==> src/rtl/dm_wait.sv <==
// Word-organised data memory with byte/halfword/word access and a fixed number of wait states.
// Accesses are accepted only in IDLE, and each one completes with a single-cycle ack pulse.
module dm_wait #(
  parameter int unsigned ADDR_W = 7,
  parameter int unsigned WAIT   = 0
) (
  input  logic              clk,
  input  logic              rst,
  input  logic              req,
  input  logic              wr,
  input  logic [1:0]        size,
  input  logic              sgn,
  input  logic [ADDR_W+1:0] addr,
  input  logic [31:0]       wdata,
  output logic [31:0]       rdata,
  output logic              ack,
  output logic              busy,
  output logic              fault
);

  typedef enum logic [1:0] {StIdle, StWait, StDone} state_e;

  localparam logic [3:0] WaitLast = (WAIT == 0) ? 4'd0 : 4'(WAIT - 1);

  state_e            state_q, state_d;
  logic [3:0]        cnt_q, cnt_d;
  logic              wr_q, sgn_q;
  logic [1:0]        size_q;
  logic [ADDR_W+1:0] addr_q;
  logic [31:0]       wdata_q;
  logic [31:0]       rdata_q, rdata_d;
  logic [31:0]       mem_q [2**ADDR_W];

  logic              idle, cap, enter_done, acc_bad, we;
  logic              acc_wr, acc_sgn;
  logic [1:0]        acc_size, lane;
  logic [ADDR_W+1:0] acc_addr;
  logic [ADDR_W-1:0] widx;
  logic [31:0]       acc_wdata, word, wword;
  logic [3:0]        wmask;
  logic [7:0]        byte_v;
  logic [15:0]       half_v;

  assign idle = (state_q == StIdle);
  assign cap  = idle && req;

  // With WAIT=0 DONE is entered on the capture edge, so use live inputs while idle.
  assign acc_wr    = idle ? wr    : wr_q;
  assign acc_size  = idle ? size  : size_q;
  assign acc_sgn   = idle ? sgn   : sgn_q;
  assign acc_addr  = idle ? addr  : addr_q;
  assign acc_wdata = idle ? wdata : wdata_q;

  assign lane    = acc_addr[1:0];
  assign widx    = acc_addr[ADDR_W+1:2];
  assign acc_bad = (acc_size == 2'b11) ||
                   ((acc_size == 2'b01) && acc_addr[0]) ||
                   ((acc_size == 2'b10) && (acc_addr[1:0] != 2'b00));

  always_comb begin
    state_d = state_q;
    cnt_d   = cnt_q;
    unique case (state_q)
      StIdle: begin
        cnt_d = 4'd0;
        if (req) state_d = (WAIT == 0) ? StDone : StWait;
      end
      StWait: begin
        cnt_d = cnt_q + 4'd1;
        if (cnt_q == WaitLast) state_d = StDone;
      end
      StDone:  state_d = StIdle;
      default: state_d = StIdle;
    endcase
  end

  assign enter_done = (state_d == StDone) && (state_q != StDone);

  assign word   = mem_q[widx];
  assign byte_v = word[8*lane +: 8];
  assign half_v = lane[1] ? word[31:16] : word[15:0];

  always_comb begin
    rdata_d = rdata_q;
    if (enter_done && !acc_wr) begin
      if (acc_bad) begin
        rdata_d = 32'h0;
      end else begin
        unique case (acc_size)
          2'b00:   rdata_d = {{24{acc_sgn & byte_v[7]}}, byte_v};
          2'b01:   rdata_d = {{16{acc_sgn & half_v[15]}}, half_v};
          default: rdata_d = word;
        endcase
      end
    end
  end

  always_comb begin
    wmask = 4'b0000;
    wword = acc_wdata;
    unique case (acc_size)
      2'b00: begin
        wmask = 4'b0001 << lane;
        wword = {4{acc_wdata[7:0]}};
      end
      2'b01: begin
        wmask = lane[1] ? 4'b1100 : 4'b0011;
        wword = {2{acc_wdata[15:0]}};
      end
      2'b10:   wmask = 4'b1111;
      default: wmask = 4'b0000;
    endcase
  end

  // Gating on rst keeps a store from landing on an edge where reset is held.
  assign we = enter_done && acc_wr && !acc_bad && !rst;

  always_ff @(posedge clk or posedge rst) begin
    if (rst) begin
      state_q <= StIdle;
      cnt_q   <= 4'd0;
      wr_q    <= 1'b0;
      size_q  <= 2'b00;
      sgn_q   <= 1'b0;
      addr_q  <= '0;
      wdata_q <= 32'h0;
      rdata_q <= 32'h0;
    end else begin
      state_q <= state_d;
      cnt_q   <= cnt_d;
      rdata_q <= rdata_d;
      if (cap) begin
        wr_q    <= wr;
        size_q  <= size;
        sgn_q   <= sgn;
        addr_q  <= addr;
        wdata_q <= wdata;
      end
    end
  end

  always_ff @(posedge clk) begin
    if (we) begin
      for (int i = 0; i < 4; i++) begin
        if (wmask[i]) mem_q[widx][8*i +: 8] <= wword[8*i +: 8];
      end
    end
  end

  assign rdata = rdata_q;
  assign ack   = (state_q == StDone);
  assign busy  = !idle;
  assign fault = ack && acc_bad;

endmodule
==> config.mk <==
export PLATFORM = ihp-sg13g2
export DESIGN_NAME = dm_wait
export DESIGN_NICKNAME = d
export VERILOG_FILES = /design/src/rtl/dm_wait.sv
export SDC_FILE = /design/constraint.sdc
export NUM_CORES = 2
export LEC_CHECK = 0
export BUFFER_PORTS_ARGS = -buffer_cell sg13g2_buf_2
export CORE_ASPECT_RATIO = 1.1
export CORE_MARGIN = 22
export CORE_UTILIZATION = 25
export CTS_CLUSTER_DIAMETER = 200
export DETAILED_ROUTE_END_ITERATION = 6
export GPL_TIMING_DRIVEN = 1
export PLACE_DENSITY = 0.44
export SYNTH_ARGS = -nofsm -noshare
export SYNTH_HDL_FRONTEND = slang
export SYNTH_SLANG_ARGS = --single-unit
==> constraint.sdc <==
create_clock -name clk -period 3 [get_ports clk]
set_clock_uncertainty 0.2 [all_clocks]
set_input_delay 0 -clock clk [delete_from_list [all_inputs] [get_ports clk]]
set_output_delay 0 -clock clk [all_outputs]
set_load 0.02 [all_outputs]
==> flow_metrics.py <==
metrics = {
    "run_status": {
        "outcome": "finished with violations",
        "violations": "fanout limit, setup timing",
    },
    "logic_synthesis": {
        "synth_xor_area_share_pct": 0,
        "synth.area.mux_share_pct": 18.9,
        "synth-simple-area-share_pct": 8.08,
        "synth_comb_area_leader": "multiplexers",
        "synth-compound-area-share_pct": 8.99,
        "syn_avg_cell_area_um2": 21.8,
        "syn_inst": 16477,
        "synth_seq_cells": 4179,
        "synthFlopType": "dfrbpq_1",
        "netlist_area_um2": 359000,
        "synth_cell_types": 36,
        "yosysWarnings": 1,
        "ys_seq_area_share_pct": 57.1,
    },
    "die": {
        "row_count": 332,
        "num_io_pins": 83,
        "core_um2": 1430000,
        "well_tap_count": 0,
        "dieArea_um2": 1540000,
        "die_height_um": 1300,
        "initial_core_util_pct": 25.0,
        "die_w_um": 1190,
    },
    "grt": {
        "antenna_found_initial": 61,
        "grtUsageTotal_pct": 9.53,
        "grt_overflow": 0,
        "grt_pass1_wl_um": 1570000,
        "grt_pass1_vias": 156678,
        "grt_max_degree": 17,
    },
    "sta": {
        "fanout_violations": 9,
        "setup_ws_ns": -0.439,
        "min_period_ns": 3.44,
        "max_freq_mhz": 291,
        "grt_setup_unrepaired": "yes",
        "maxSlewHeadroom_pct": 73.2,
        "tightest_slew_ns": 0.672,
        "setup_viol": 32,
        "fin_crit_sh_pct": 115,
        "final_hold_viol_count": 0,
        "drv_slew": 0,
    },
    "place": {
        "hpwl_um": 923000,
        "portBuffers": 82,
        "routabilityCongestion": 0.487,
    },
    "power": {
        "p_total_uw": 146000,
        "irDropWorstVdd_mv": 13.9,
        "total_leakage_power_uw": 63.7,
        "power.density_nw_per_um2": 311,
    },
    "setup_path": {
        "worstPathRequired_ns": 3.27,
        "critPathMaxFanout": 8,
        "reg2reg_depth": 20,
        "path_class": "flip-flop to flip-flop",
        "end_kind": "flip-flop",
        "critPathMaxStageDelay_ns": 0.41,
        "cpMaxStageDelayCell": "nand4_1",
        "critPathTopFamily": "buffers and inverters",
        "r2r_start": "state_q[1]$_DFF_PP0_",
        "cp.arrival_ns": 3.71,
        "crit_top_cell": "buf_8",
        "start_kind": "flip-flop",
        "crit_chain": "nor2_2 -> buf_8 -> buf_8 -> buf_1 -> mux2_1 -> nor2_2 -> buf_4 -> buf_16 -> buf_8 -> buf_8 -> buf_2 -> buf_2 -> a22oi_1 -> nand4_1 -> a22oi_1 -> a21o_2 -> nand4_1 -> buf_2 -> a22oi_1 -> a21oi_1",
        "path_buf_inv": 10,
        "reg2reg_to": "rdata[2]$_DFFE_PP0P_",
        "ff2ff_setup_slack_ns": -0.44,
    },
    "worst_hold_path": {
        "whs_endpoint": "mem_q[68][6]$_DFFE_PP_",
        "min-delay-start": "mem_q[68][6]$_DFFE_PP_",
        "holdCritPathClass": "flip-flop to flip-flop",
        "hold-path-cell-count": 2,
    },
    "layout": {
        "syn2layout_area_growth_pct": 31.0,
        "drive_gt1_share_pct": 17.3,
        "fill_cells": 90461,
        "finalNetCount": 24108,
        "postLayoutCoreUtil_pct": 32.8,
    },
    "clock_network": {
        "clock_sinks": 4179,
        "cts_tree": "built",
        "h-tree-depth": 7,
        "clkLatencyLatePin_ns": 0.60,
        "cts.clk_slew.worst_paths_ns": 0.03,
        "cts_buffer_depth": 5,
        "cts_buffers": 720,
        "root_buffer": "buf_16",
    },
    "detailed_routing": {
        "drt_iter0_drc": 9576,
        "vias_per_cell": 6.28,
        "drtAntennaViolNets": 0,
        "drc": 0,
        "routed_wl_um": 1180000,
        "wire_per_inst_um": 49.0,
        "vias": 151266,
        "drt_first_pass_iters": 5,
    },
    "flow_run": {
        "max-cap-violations": 0,
    },
}
==> report_power, final <==
part	total [µW]	switching, µW	internal, µW
registers	77300	517	76800
logic	14300	8490	5770
clock network	54400	18800	35500
==> state kept, by name, summed over array words and instances (netlist names) <==
name	cells
wdata_q	32
size_q	2
addr_q	9
sgn_q	1
mem_q	4096
state_q	2
wr_q	1
cnt_q	4
rdata	32
==> metal layers <==
| metal | up-vias | track usage, % | routed length (µm) |
|---|---|---|---|
| Metal1 | 74187 | - | - |
| Metal2 | 73615 | 22.1 | 594000 |
| Metal3 | 3399 | 16.0 | 540000 |
| Metal4 | 65 | 0.480 | 44300 |
| Metal5 | - | 0.0231 | 1730 |
==> layout by cell type (no fill, tap or decap), types with 161 or more instances in the layout <==
master,n
buf_1,1510
buf_2,931
a21oi_1,1229
a22oi_1,1473
mux2_1,3723
buf_16,967
nor3_1,377
nor2_1,1120
nand3_1,478
dfrbpq_1,4173
o21ai_1,180
nor3_2,161
buf_8,1100
tiehi,4096
nand2_1,401
buf_4,875
nand4_1,347
==> final cells by class <==
class	count	area (µm²)	share of cell area, %
flip-flops and latches	4179	205000	43.6
diodes	21	114	0.0243
tie cells	4096	29700	6.33
clock buffers	732	33200	7.07
repair buffers	4790	71000	15.1
multi-input cells	10215	131000	27.8
inverters	58	325	0.0691
==> cells by family after synthesis <==
| group | after synthesis |
|---|---|
| flops | 4179 |
| other cells | 1 |
| mux | 3740 |
| simple gates | 3334 |
| compound gates | 3141 |
| buf+inv | 2082 |
==> metrics by stage <==
stage               instances  hold WS [ns]  worst slack, ns  TNS [ns]  area (µm²)
CTS                     23992        0.0150           -0.427     -9.19      466000
global route            24075       0.00168           -0.572    -15.53      470000
floorplan               20572       -0.0687            0.300         0      388000
global placement        23053       0.00368           -0.899    -40.36      429000
detailed placement      23059       0.00562           -0.797    -46.75      429000
finish                  24091        0.0994           -0.439     -9.90      470000
==> cell usage after synthesis (4+ instances only) <==
cell	number	share of area [%]
a21o_1	93	0.33
a21oi_1	1249	3.2
a21oi_2	10	0.040
a221oi_1	136	0.55
a22oi_1	1473	4.5
and2_1	60	0.15
and3_1	36	0.13
and4_1	89	0.36
buf_1	582	1.2
buf_16	14	0.18
buf_2	622	1.6
buf_4	564	2.3
buf_8	242	1.6
dfrbpq_1	4179	57
inv_1	55	0.084
mux2_1	3740	19
nand2_1	415	0.84
nand2b_1	96	0.24
nand3_1	478	1.2
nand3b_1	4	0.014
nand4_1	347	1.1
nor2_1	1130	2.3
nor2b_1	40	0.10
nor3_1	537	1.4
nor4_1	20	0.061
nor4_2	11	0.067
o21ai_1	180	0.46
or2_1	51	0.13
or3_1	6	0.021
or4_1	8	0.032
==> worst reg2reg max path, delay by kind of cell, from the launching register on <==
kind | cells | stage delay [ns]
flops | 1 | 0.19
buf+inv | 10 | 1.18
simple gates | 4 | 0.93
mux | 1 | 0.15
compound gates | 5 | 0.65
==> how the worst max path moves through the flow <==
stage | from | to | slack [ns] | cells after the start
5_1_grt | state_q[1]$_DFF_PP0_ | rdata[12]$_DFFE_PP0P_ | -0.57 | 20
4_1_cts | state_q[0]$_DFF_PP0_ | rdata[12]$_DFFE_PP0P_ | -0.43 | 21
2_1_floorplan | rst | mem_q[32][10]$_DFFE_PP_ | 0.30 | 10
3_3_place_gp | state_q[1]$_DFF_PP0_ | rdata[4]$_DFFE_PP0P_ | -0.90 | 21
3_5_place_dp | state_q[1]$_DFF_PP0_ | rdata[4]$_DFFE_PP0P_ | -0.80 | 21
6_report | state_q[1]$_DFF_PP0_ | rdata[2]$_DFFE_PP0P_ | -0.44 | 20
==> repair_timing <==
item                                     CTS  global route
setup buffers                             74            82
hold endpoints to repair                3314             4
endpoints found under the setup margin   291          2811
hold buffers                             136             3
gates resized for setup                  185           370
pin swaps                                 91           119
Power figures use the tool's default switching activity.
